===== src/rtl/limit_modeselect.sv =====
// Limit/mode controller for the BCD up-counter: button-cycled modes, BCD-checked limit capture.
// Optional LIMIT_WINDOW_EN adds the min limit and WINDOW mode; default build cycles OFF/CARRY/MAX.
module limit_modeselect #(
    parameter int unsigned DIGITS = 6
) (
    input  logic                  clk,
    input  logic                  reset,
    input  logic [4*DIGITS-1:0]   cnt_in,
    input  logic                  mode_btn,
    input  logic                  store_max,
    input  logic                  store_min,
    output logic [1:0]            mode,
    output logic [4*DIGITS-1:0]   max_out,
    output logic [4*DIGITS-1:0]   min_out,
    output logic                  carry_en,
    output logic                  max_en,
    output logic                  min_en,
    output logic                  limit_hit,
    output logic                  store_err
);

    localparam int unsigned W = 4 * DIGITS;

    typedef enum logic [1:0] {
        MODE_OFF    = 2'd0,
        MODE_CARRY  = 2'd1,
        MODE_MAX    = 2'd2,
        MODE_WINDOW = 2'd3
    } mode_e;

    mode_e          mode_q, mode_d;
    logic           btn_q;
    logic [W-1:0]   max_lim_q, max_lim_d;
    logic [W-1:0]   max_out_q, max_out_d;
    logic [W-1:0]   min_out_q, min_out_d;
    logic           carry_en_q, carry_en_d;
    logic           max_en_q, max_en_d;
    logic           min_en_q, min_en_d;
    logic           hit_q, hit_d;
    logic           err_q, err_d;
    logic           cnt_bcd_c;
    logic           advance_c;

`ifdef LIMIT_WINDOW_EN
    logic [W-1:0]   min_lim_q, min_lim_d;
`else
    logic           unused_store_min;
    assign unused_store_min = store_min;
`endif

    // Every digit of the live count must be 0..9 for a capture to be accepted.
    always_comb begin
        cnt_bcd_c = 1'b1;
        for (int unsigned k = 0; k < DIGITS; k++) begin
            if (cnt_in[4*k +: 4] > 4'd9) begin
                cnt_bcd_c = 1'b0;
            end
        end
    end

    assign advance_c = mode_btn & ~btn_q;

    // Next-state: mode, limits, then outputs decoded from the next-state values.
    always_comb begin
        mode_d     = mode_q;
        max_lim_d  = max_lim_q;
        max_out_d  = '0;
        min_out_d  = '0;
        carry_en_d = 1'b0;
        max_en_d   = 1'b0;
        min_en_d   = 1'b0;

        if (advance_c) begin
`ifdef LIMIT_WINDOW_EN
            mode_d = mode_e'(2'(mode_q + 2'd1));
`else
            mode_d = (mode_q == MODE_MAX) ? MODE_OFF : mode_e'(2'(mode_q + 2'd1));
`endif
        end

        if (store_max && cnt_bcd_c) begin
            max_lim_d = cnt_in;
        end

`ifdef LIMIT_WINDOW_EN
        min_lim_d = min_lim_q;
        if (store_min && cnt_bcd_c) begin
            min_lim_d = cnt_in;
        end
        err_d = (store_max | store_min) & ~cnt_bcd_c;
`else
        err_d = store_max & ~cnt_bcd_c;
`endif

        case (mode_d)
            MODE_OFF: begin
            end
            MODE_CARRY: begin
                carry_en_d = 1'b1;
                for (int unsigned k = 0; k < DIGITS; k++) begin
                    max_out_d[4*k +: 4] = (max_lim_d[4*k +: 4] != 4'd0) ? 4'd1 : 4'd0;
                end
            end
            MODE_MAX: begin
                max_out_d = max_lim_d;
                max_en_d  = 1'b1;
            end
            MODE_WINDOW: begin
                max_out_d = max_lim_d;
                max_en_d  = 1'b1;
`ifdef LIMIT_WINDOW_EN
                // An inverted window degrades to plain MAX behaviour.
                if (min_lim_d <= max_lim_d) begin
                    min_en_d  = 1'b1;
                    min_out_d = min_lim_d;
                end
`endif
            end
        endcase

        hit_d = max_en_q && (cnt_in == max_lim_q);
    end

    always_ff @(posedge clk or posedge reset) begin
        if (reset) begin
            mode_q     <= MODE_OFF;
            btn_q      <= 1'b0;
            max_lim_q  <= '0;
            max_out_q  <= '0;
            min_out_q  <= '0;
            carry_en_q <= 1'b0;
            max_en_q   <= 1'b0;
            min_en_q   <= 1'b0;
            hit_q      <= 1'b0;
            err_q      <= 1'b0;
`ifdef LIMIT_WINDOW_EN
            min_lim_q  <= '0;
`endif
        end else begin
            mode_q     <= mode_d;
            btn_q      <= mode_btn;
            max_lim_q  <= max_lim_d;
            max_out_q  <= max_out_d;
            min_out_q  <= min_out_d;
            carry_en_q <= carry_en_d;
            max_en_q   <= max_en_d;
            min_en_q   <= min_en_d;
            hit_q      <= hit_d;
            err_q      <= err_d;
`ifdef LIMIT_WINDOW_EN
            min_lim_q  <= min_lim_d;
`endif
        end
    end

    assign mode      = mode_q;
    assign max_out   = max_out_q;
    assign min_out   = min_out_q;
    assign carry_en  = carry_en_q;
    assign max_en    = max_en_q;
    assign min_en    = min_en_q;
    assign limit_hit = hit_q;
    assign store_err = err_q;

endmodule


===== config.mk =====
export PLATFORM = asap7
export DESIGN_NAME = limit_modeselect
export DESIGN_NICKNAME = d
export VERILOG_FILES = /design/src/rtl/limit_modeselect.sv
export SDC_FILE = /design/constraint.sdc
export NUM_CORES = 1
export LEC_CHECK = 0
export ABC_CLOCK_PERIOD_IN_PS = 370
export BUFFER_PORTS_ARGS = -buffer_cell BUFx2_ASAP7_75t_R
export CAP_MARGIN = 30
export CORE_MARGIN = 1
export CORE_UTILIZATION = 45
export CORNER = WC
export CTS_BUF_LIST = BUFx8_ASAP7_75t_R
export CTS_CLUSTER_DIAMETER = 10
export DETAILED_ROUTE_END_ITERATION = 6
export HOLD_SLACK_MARGIN = 12.0
export PLACE_DENSITY = 0.73
export SKIP_LAST_GASP = 1
export SLEW_MARGIN = 20
export SYNTH_ARGS = -nofsm -noshare
export SYNTH_HDL_FRONTEND = slang
export SYNTH_SLANG_ARGS = --single-unit

===== constraint.sdc =====
# times in ps, capacitances in fF
create_clock -name clk -period 370 [get_ports clk]
set_clock_uncertainty 20 [all_clocks]
set_input_delay 18.5 -clock clk [delete_from_list [all_inputs] [get_ports clk]]
set_output_delay 18.5 -clock clk [all_outputs]
set_load 2 [all_outputs]

==> results.json, run 1 <==
{
  "status": "finished clean",
  "wire_per_inst_microns": 1.68,
  "synth-async-reset-ratio": 1.00,
  "switching_share": 0.326,
  "rr_worst_depth": 4,
  "path_clk_slew_ps": 26,
  "slew_headroom": 0.507,
  "drive_above_1_share": 0.440,
  "p_comb_frac": 0.419,
  "p_leak_uw": 0.498,
  "r2r_slack_ps": 11,
  "grt_pass1_vias": 3089,
  "regArea_sq_um": 20.5,
  "die_w_microns": 11.9,
  "holdPathStages": 4,
  "vias": 3229,
  "layout_min_cycle_time_ps": 359,
  "numCtsBuffers": 5,
  "cts_tree": "built",
  "rows": 36,
  "clock_sinks": 54,
  "place.detailed.hpwl_microns": 698,
  "yosysSeqAreaShare": 0.463,
  "post-cts-setup-buffer-count": 0,
  "whs_ps": 13.3,
  "maxCapViolations": 0,
  "yosysUniqueCellTypes": 28,
  "nFillCells": 538,
  "min_path_type": "input port to register",
  "maxSlewViolCount": 0,
  "ios": 84,
  "root_buffer": "BUFx8",
  "endpoint": "max_out[0]",
  "totalWireLength_microns": 887,
  "arrival_ps": 401,
  "rsz0062_at_grt": "false",
  "die_h_microns": 11.9,
  "crit_type": "register to register",
  "clk_path_buf_depth": 2,
  "first_pass_iters": 4,
  "core_area_sq_um": 96.1,
  "regToRegEndpoint": "max_out[0]",
  "max_freq_ghz": 2.78,
  "grt_pass1_wl_microns": 1400,
  "rr_startpoint": "max_en",
  "syn_area_per_cell_sq_um": 0.140,
  "numPortBuffers": 57,
  "synth_top_flop_cell": "DFFASRHQNx1",
  "synthCells": 316,
  "syn-cell-area_sq_um": 44.3,
  "synth_top_area_cell": "DFFASRHQNx1",
  "initial_core_util": 0.461,
  "cp-start-kind": "register",
  "max-vdd-ir-drop_uv": 2680,
  "worst-path-max-fanout": 6,
  "synth_common_cells": "DFFASRHQNx1, INVx1, BUFx2",
  "syn2layout_area_growth_pct": 23.4,
  "drcViolationCount": 0,
  "final-setup-viol-count": 0,
  "synth_most_common_cell": "DFFASRHQNx1",
  "drt_iter0_drc": 100,
  "antennaDiodeCount": 0,
  "multi_input_area_sq_um": 16.6,
  "grt_start_max_net_pins": 55,
  "internal-power_uw": 328,
  "place_area_sq_um": 52.8,
  "ys_seq_elements": 54,
  "worst_pin_slew_ps": 158,
  "postLayoutCellArea_sq_um": 54.6,
  "post_drt_via_cell_ratio": 6.13,
  "clockPowerShare": 0.156,
  "yosys_warnings": 1,
  "ant_nets": 0,
  "powerDensity_nw_per_um2": 8920,
  "gp_congestion": 0.623,
  "hold_violations": 0,
  "crit_start": "max_en",
  "clock_latency_ps": 69,
  "dieArea_sq_um": 142,
  "seq_power_share": 0.426,
  "synth_top_area_frac": 0.463,
  "switching_power_uw": 159,
  "track_usage": 0.0767,
  "cp-end-kind": "register",
  "fin_nets": 484,
  "required_ps": 412,
  "grt.overflow.total": 0,
  "synthTopCellsByArea": "DFFASRHQNx1, BUFx2, OA21x2",
  "cts_htree_levels": 2,
  "fin_crit_sh": 0.971
}
## logic make-up after synthesis
logic type | after synthesis | share of synthesized area
other cells | 2 | 0.00198
compound gates | 73 | 0.193
flops | 54 | 0.463
buf+inv | 110 | 0.161
xor+xnor | 12 | 0.0435
simple gates | 65 | 0.138
## cell usage in the layout, fill, tap and decap left out, types with 7 or more instances in the layout
| cell | instances |
|---|---|
| TIEHIx1 | 54 |
| OA21x2 | 25 |
| INVx1 | 51 |
| OAI21x1 | 12 |
| TIELOx1 | 25 |
| XOR2x2 | 12 |
| OA211x2 | 20 |
| OR3x1 | 27 |
| BUFx2 | 107 |
| AND4x1 | 8 |
| DFFASRHQNx1 | 54 |
| AND2x2 | 7 |
## layer usage
layer	global-route usage	part of all wire	vias up	routed length [microns]
M1	-	-	1228	-
M2	0.173	0.33	1712	294
M3	0.153	0.49	239	433
M4	0.0257	0.13	50	118
M5	0.0249	0.045	0	40
M6	0	0	0	0
M7	0	0	-	0
## power by group through the flow
stage / Clock [uW] / Combinational [uW] / Sequential (uW)
final: 75.8 / 204 / 207
after CTS: 77.5 / 204 / 207
after global placement: 0 / 201 / 209
after global routing: 81.6 / 214 / 210
after floorplan: 0 / 165 / 208
after detailed placement: 0 / 202 / 210
## critical path: stages (launching register included)
cell	delay [ps]
DFFASRHQNx1	112
AND4x1	36
AO21x1	41
OR3x1	68
AO33x2	74
## layout make-up
| cell class | instances | area share |
|---|---|---|
| Sequential cell | 54 | 0.375 |
| Multi-Input combinational cell | 150 | 0.305 |
| Timing Repair Buffer | 114 | 0.160 |
| Tie cell | 79 | 0.0633 |
| Inverter | 51 | 0.0414 |
| Tap cell | 72 | 0.0384 |
| Clock buffer | 5 | 0.0160 |
| Clock inverter | 2 | 0.00160 |
## how the worst min path moves through the flow
stage / start / end
2_1_floorplan: mode_btn / btn_q
4_1_cts: store_max / store_err
3_5_place_dp: mode_btn / btn_q
5_1_grt: store_max / store_err
6_report: store_max / store_err
3_3_place_gp: mode_btn / btn_q
## flip-flops by register name (all words and copies together), names as in the netlist
signal / flops
max_out: 24
limit_hit: 1
max_en: 1
mode: 1
store_err: 1
btn_q: 1
carry_en: 1
max_lim_q: 24
## per-stage QoR
step	setup TNS [ps]	util	power, uW	setup WS (ps)	instances
3_5_place_dp	-112	0.549	412	-8.27	508
3_3_place_gp	-54.5	0.549	410	-5.60	508
2_1_floorplan	-0.679	-	373	-0.679	393
4_1_cts	0	0.568	489	1.29	527
6_report	0	0.569	487	10.9	527
5_1_grt	0	0.569	505	2.89	527
## what timing repair did
item,4_1_cts,5_1_grt
hold buffers,12,0
setup endpoints to repair,0,6
hold endpoints to repair,63,0
resized for setup,0,2
(Power assumes the default switching activity.)
==> run 2, diff against run 1 <==
--- a/config.mk
+++ b/config.mk
@@ -16,6 +16,7 @@
 export DETAILED_ROUTE_END_ITERATION = 6
 export HOLD_SLACK_MARGIN = 12.0
 export PLACE_DENSITY = 0.73
+export RECOVER_POWER = 100
 export SKIP_LAST_GASP = 1
 export SLEW_MARGIN = 20
 export SYNTH_ARGS = -nofsm -noshare
==> run 2 against run 1 <==
Global-route usage did not move; cell area shrank 0.48%; clock-buffer cell count is the same; combinational power barely moved; the flow now finishes with violations (slew limit); maximum frequency barely moved; die area is the same; first-iteration DRC count grew 54%; via count rose by 1.6%; sequential share of layout area is 0.18 points higher.
==> results.json, run 2 (synthesis gave the netlist of run 1 again) <==
{
  "grt_pass1_vias": 3089,
  "regArea_sq_um": 20.5,
  "ant_nets": 0,
  "worst_pin_slew_ps": 359,
  "status": "finished, violations left",
  "cts_htree_levels": 2,
  "rsz0062_at_grt": "false",
  "ios": 84,
  "design_power_total_uw": 487,
  "slew_headroom": -0.123,
  "cp-end-kind": "register",
  "postLayoutCellArea_sq_um": 54.4,
  "final-setup-viol-count": 0,
  "final_common_cell": "BUFx2",
  "post_drt_via_cell_ratio": 6.22,
  "hold_violations": 0,
  "dp_slack_ps": -8.27,
  "maxCapViolations": 0,
  "multi_input_area_sq_um": 16.6,
  "gp_congestion": 0.623,
  "cts_tree": "built",
  "min_path_type": "input port to register",
  "crit_type": "input port to register",
  "crit_start": "cnt_in[18]",
  "hp-start": "store_max",
  "clock_sinks": 54,
  "place_area_sq_um": 52.8,
  "maxSlewViolCount": 55,
  "path_clk_slew_ps": 26,
  "arrival_ps": 379,
  "grt_start_max_net_pins": 55,
  "final_cell_mix": "BUFx2, DFFASRHQNx1, TIEHIx1, INVx1, OR3x1",
  "initial_core_util": 0.461,
  "max-vdd-ir-drop_uv": 2670,
  "fin_crit_sh": 0.970,
  "max_freq_ghz": 2.78,
  "clk_path_buf_depth": 2,
  "vias": 3280,
  "failed_checks": "slew limit",
  "cp-start-kind": "input port",
  "rr_startpoint": "max_en",
  "fin_nets": 484,
  "grt_pass1_wl_microns": 1400,
  "nFillCells": 546,
  "syn2layout_area_growth_pct": 22.8,
  "layout_min_cycle_time_ps": 359,
  "drt_iter0_drc": 154,
  "first_pass_iters": 4,
  "rows": 36,
  "p_leak_uw": 0.488,
  "wire_per_inst_microns": 1.69,
  "core_area_sq_um": 96.1,
  "numCtsBuffers": 5,
  "track_usage": 0.0767,
  "grt.overflow.total": 0,
  "totalWireLength_microns": 889,
  "powerDensity_nw_per_um2": 8950,
  "drive_above_1_share": 0.440,
  "clock_latency_ps": 69,
  "required_ps": 390,
  "antennaDiodeCount": 0,
  "place.detailed.hpwl_microns": 698,
  "worst-path-max-fanout": 24,
  "numPortBuffers": 57,
  "fin_ws_ps": 10.9,
  "die_h_microns": 11.9,
  "root_buffer": "BUFx8",
  "die_w_microns": 11.9,
  "dieArea_sq_um": 142,
  "drcViolationCount": 0
}
run 2: cell types whose count changed in the layout (fill, tap and decap cells not counted):
cell / change
BUFx6f: -3
BUFx5: -1
BUFx2: +4
run 2: power breakdown:
part | leakage (uW) | internal, uW | switching, uW | total [uW]
Clock | 0.0172 | 36.9 | 39.2 | 76.2
Combinational | 0.344 | 110 | 92.6 | 203
Sequential | 0.127 | 180 | 27.3 | 208
Total | 0.488 | 327 | 159 | 487
run 2: cell type report:
| class | count | area share |
|---|---|---|
| sequential | 54 | 0.377 |
| multi-input combinational | 150 | 0.306 |
| timing repair buffer | 114 | 0.156 |
| tie | 79 | 0.0636 |
| inverter | 51 | 0.0416 |
| tap | 72 | 0.0386 |
| clock buffer | 5 | 0.0161 |
| clock inverter | 2 | 0.00161 |
run 2: per-layer routing:
metal	part of all wire	wire length [microns]	up-vias	track usage
M5	0.045	40	0	0.0249
M6	0	0	0	0
M4	0.13	114	49	0.0257
M2	0.33	297	1773	0.173
M1	-	-	1228	-
M3	0.49	436	230	0.153
M7	0	0	-	0
run 2: worst paths after layout:
path / end / slack [ps] / cells after the start
max: max_out[3] / 11 / 7
min: store_err / 14 / 4
max reg2reg: max_out[0] / 12 / 4
min reg2reg: max_lim_q[4] / 95 / 2
max in group asynchronous: max_lim_q[0] / 187 / 4
min in group asynchronous: max_out[17] / 69 / 4
run 2: through the flow:
stage                     hold WS, ps   util  cells  TNS (ps)
after floorplan                 -20.4      -    393    -0.679
after detailed placement         14.0  0.549    508      -112
after global routing             12.4  0.566    527         0
after CTS                        13.5  0.568    527         0
after global placement           13.7  0.549    508     -54.5
final                            13.6  0.566    527         0
run 2: what timing repair did:
item,CTS,global route
setup buffers,0,0
endpoints found under the setup margin,0,6
hold buffers,12,0
hold endpoints to repair,63,0
resized for setup,0,2
run 2: worst max-delay path, cell delays in order:
cell and delay (ps):
BUFx2 26, OA21x2 39, OR4x1 64, BUFx2 59, NOR2x2 24, BUFx2 75
OA211x2 65
==> run 3, diff against run 2 <==
--- a/config.mk
+++ b/config.mk
@@ -5,17 +5,20 @@
 export SDC_FILE = /design/constraint.sdc
 export NUM_CORES = 1
 export LEC_CHECK = 0
-export ABC_CLOCK_PERIOD_IN_PS = 370
+export ABC_CLOCK_PERIOD_IN_PS = 395
 export BUFFER_PORTS_ARGS = -buffer_cell BUFx2_ASAP7_75t_R
 export CAP_MARGIN = 30
+export CELL_PAD_IN_SITES_DETAIL_PLACEMENT = 1
+export CELL_PAD_IN_SITES_GLOBAL_PLACEMENT = 1
+export CORE_ASPECT_RATIO = 0.9
 export CORE_MARGIN = 1
-export CORE_UTILIZATION = 45
+export CORE_UTILIZATION = 44
 export CORNER = WC
 export CTS_BUF_LIST = BUFx8_ASAP7_75t_R
 export CTS_CLUSTER_DIAMETER = 10
 export DETAILED_ROUTE_END_ITERATION = 6
 export HOLD_SLACK_MARGIN = 12.0
-export PLACE_DENSITY = 0.73
+export PLACE_DENSITY_LB_ADDON = 0.1
 export RECOVER_POWER = 100
 export SKIP_LAST_GASP = 1
 export SLEW_MARGIN = 20
==> constraint.sdc (replaced) <==
# times in ps, capacitances in fF
create_clock -name clk -period 395 [get_ports clk]
set_clock_uncertainty 20 [all_clocks]
set_input_delay 19.75 -clock clk [delete_from_list [all_inputs] [get_ports clk]]
set_output_delay 19.75 -clock clk [all_outputs]
set_load 2 [all_outputs]
==> run 3 against run 2 <==
Via count decreased by 1.9%; critical path type is now register to register; routed wire length increased by 10%; the run still ends with slew limit unresolved; clock power decreased by 4.7%; worst hold slack improved by 3.7 ps.
==> results.json, run 3 (synthesis gave the netlist of run 1 again) <==
{
  "slew_headroom": -0.128,
  "grt.overflow.total": 0,
  "clock_sinks": 54,
  "seq_power_share": 0.430,
  "clk_path_buf_depth": 2,
  "fin_ws_ps": 12.1,
  "root_buffer": "BUFx8",
  "path_clk_slew_ps": 27,
  "arrival_ps": 405,
  "p_leak_uw": 0.475,
  "drive_above_1_share": 0.415,
  "grt_pass1_vias": 3186,
  "clock_latency_ps": 70,
  "final_common_cell": "BUFx2",
  "core_area_sq_um": 96.7,
  "gp_congestion": 0.560,
  "cp-end-kind": "register",
  "fin_crit_sh": 0.969,
  "antennaDiodeCount": 0,
  "min_path_type": "input port to register",
  "numPortBuffers": 57,
  "drcViolationCount": 0,
  "rows": 34,
  "crit_type": "register to register",
  "hold_violations": 0,
  "numCtsBuffers": 5,
  "fin_tns_setup_ps": 0,
  "holdPathEnd": "btn_q",
  "regArea_sq_um": 20.5,
  "maxCapViolations": 0,
  "status": "finished, violations left",
  "max-vdd-ir-drop_uv": 2640,
  "final-setup-viol-count": 0,
  "worst-path-max-fanout": 7,
  "post_drt_via_cell_ratio": 6.30,
  "powerDensity_nw_per_um2": 8530,
  "final_cell_mix": "BUFx2, DFFASRHQNx1, TIEHIx1, INVx1, OR3x1",
  "worst_pin_slew_ps": 361,
  "rr_startpoint": "btn_q",
  "vias": 3218,
  "totalWireLength_microns": 980,
  "max_freq_ghz": 2.61,
  "place.detailed.hpwl_microns": 757,
  "die_w_microns": 12.6,
  "dpl.cell_count": 488,
  "track_usage": 0.0833,
  "rsz0062_at_grt": "false",
  "fin_nets": 472,
  "ant_nets": 0,
  "syn2layout_area_growth_pct": 20.6,
  "switching_power_uw": 152,
  "cts_tree": "built",
  "cp-start-kind": "register",
  "maxSlewViolCount": 55,
  "die_h_microns": 11.5,
  "regToRegEndpoint": "max_out[20]",
  "grt_start_max_net_pins": 55,
  "hp-start": "mode_btn",
  "dieArea_sq_um": 145,
  "p_comb_frac": 0.410,
  "cts_htree_levels": 2,
  "wire_per_inst_microns": 1.92,
  "dp_slack_ps": 9.37,
  "switching_share": 0.334,
  "r2r_slack_ps": 12,
  "grt_pass1_wl_microns": 1570,
  "initial_core_util": 0.458,
  "clockPowerShare": 0.160,
  "first_pass_iters": 4,
  "rr_worst_depth": 4,
  "ios": 84,
  "nFillCells": 754,
  "multi_input_area_sq_um": 16.5,
  "layout_min_cycle_time_ps": 383,
  "internal-power_uw": 303,
  "drt_iter0_drc": 69,
  "final_cells": 511,
  "holdPathStages": 4,
  "failed_checks": "slew limit",
  "required_ps": 417
}
## run 3: cell count changes in the layout (fill, tap and decap cells not counted), sizes merged
cell / change
BUF: -12
## run 3: repair_timing
action	CTS	global route
gates resized for setup	0	0
hold endpoints to repair	66	0
hold buffers	16	0
setup buffers	0	0
## run 3: area by class of cell
type,count,share of cell area
sequential,54,0.384
clock buffer,5,0.0164
clock inverter,2,0.00164
timing repair buffer,102,0.144
inverter,51,0.0421
multi-input combinational,150,0.310
tap,68,0.0372
tie,79,0.0648
## run 3: worst max-delay path by stage
stage / cells after the start / end / slack [ps] / from
6_report: 4 / max_out[20] / 12 / btn_q
5_1_grt: 4 / max_out[20] / 2 / btn_q
4_1_cts: 4 / max_out[20] / 10 / max_en
3_5_place_dp: 6 / max_out[4] / 9 / cnt_in[1]
3_3_place_gp: 6 / max_out[16] / 9 / cnt_in[17]
2_1_floorplan: 6 / max_out[15] / 5 / max_en
## run 3: power groups by stage
stage	Sequential (uW)	Combinational [uW]	Clock, uW
2_1_floorplan	195	153	0
6_report	196	187	72.6
3_3_place_gp	198	183	0
3_5_place_dp	199	186	0
4_1_cts	196	189	73.6
5_1_grt	199	197	76.8
## run 3: metrics by stage
stage	instance area (sq um)	util	hold slack, ps	total power (uW)
6_report	53.3	0.552	17.2	455
5_1_grt	53.3	0.552	18.8	472
4_1_cts	53.6	0.554	16.1	458
3_5_place_dp	51.4	0.532	15.5	384
3_3_place_gp	51.4	0.532	14.5	381
2_1_floorplan	47.6	-	-19.1	348
## run 3: layer usage
| metal | up-vias | GRT usage | routed length [microns] |
|---|---|---|---|
| M6 | 0 | 0 | 0 |
| M7 | - | 0 | 0 |
| M2 | 1754 | 0.182 | 360 |
| M3 | 210 | 0.171 | 484 |
| M5 | 0 | 0.0295 | 48 |
| M4 | 50 | 0.0243 | 85 |
| M1 | 1204 | - | - |
## run 3: critical path, stage by stage, from the launching register on
cell and delay [ps]:
DFFASRHQNx1 106, AND4x1 53, AO21x1 33, AND3x1 74
AO33x2 67
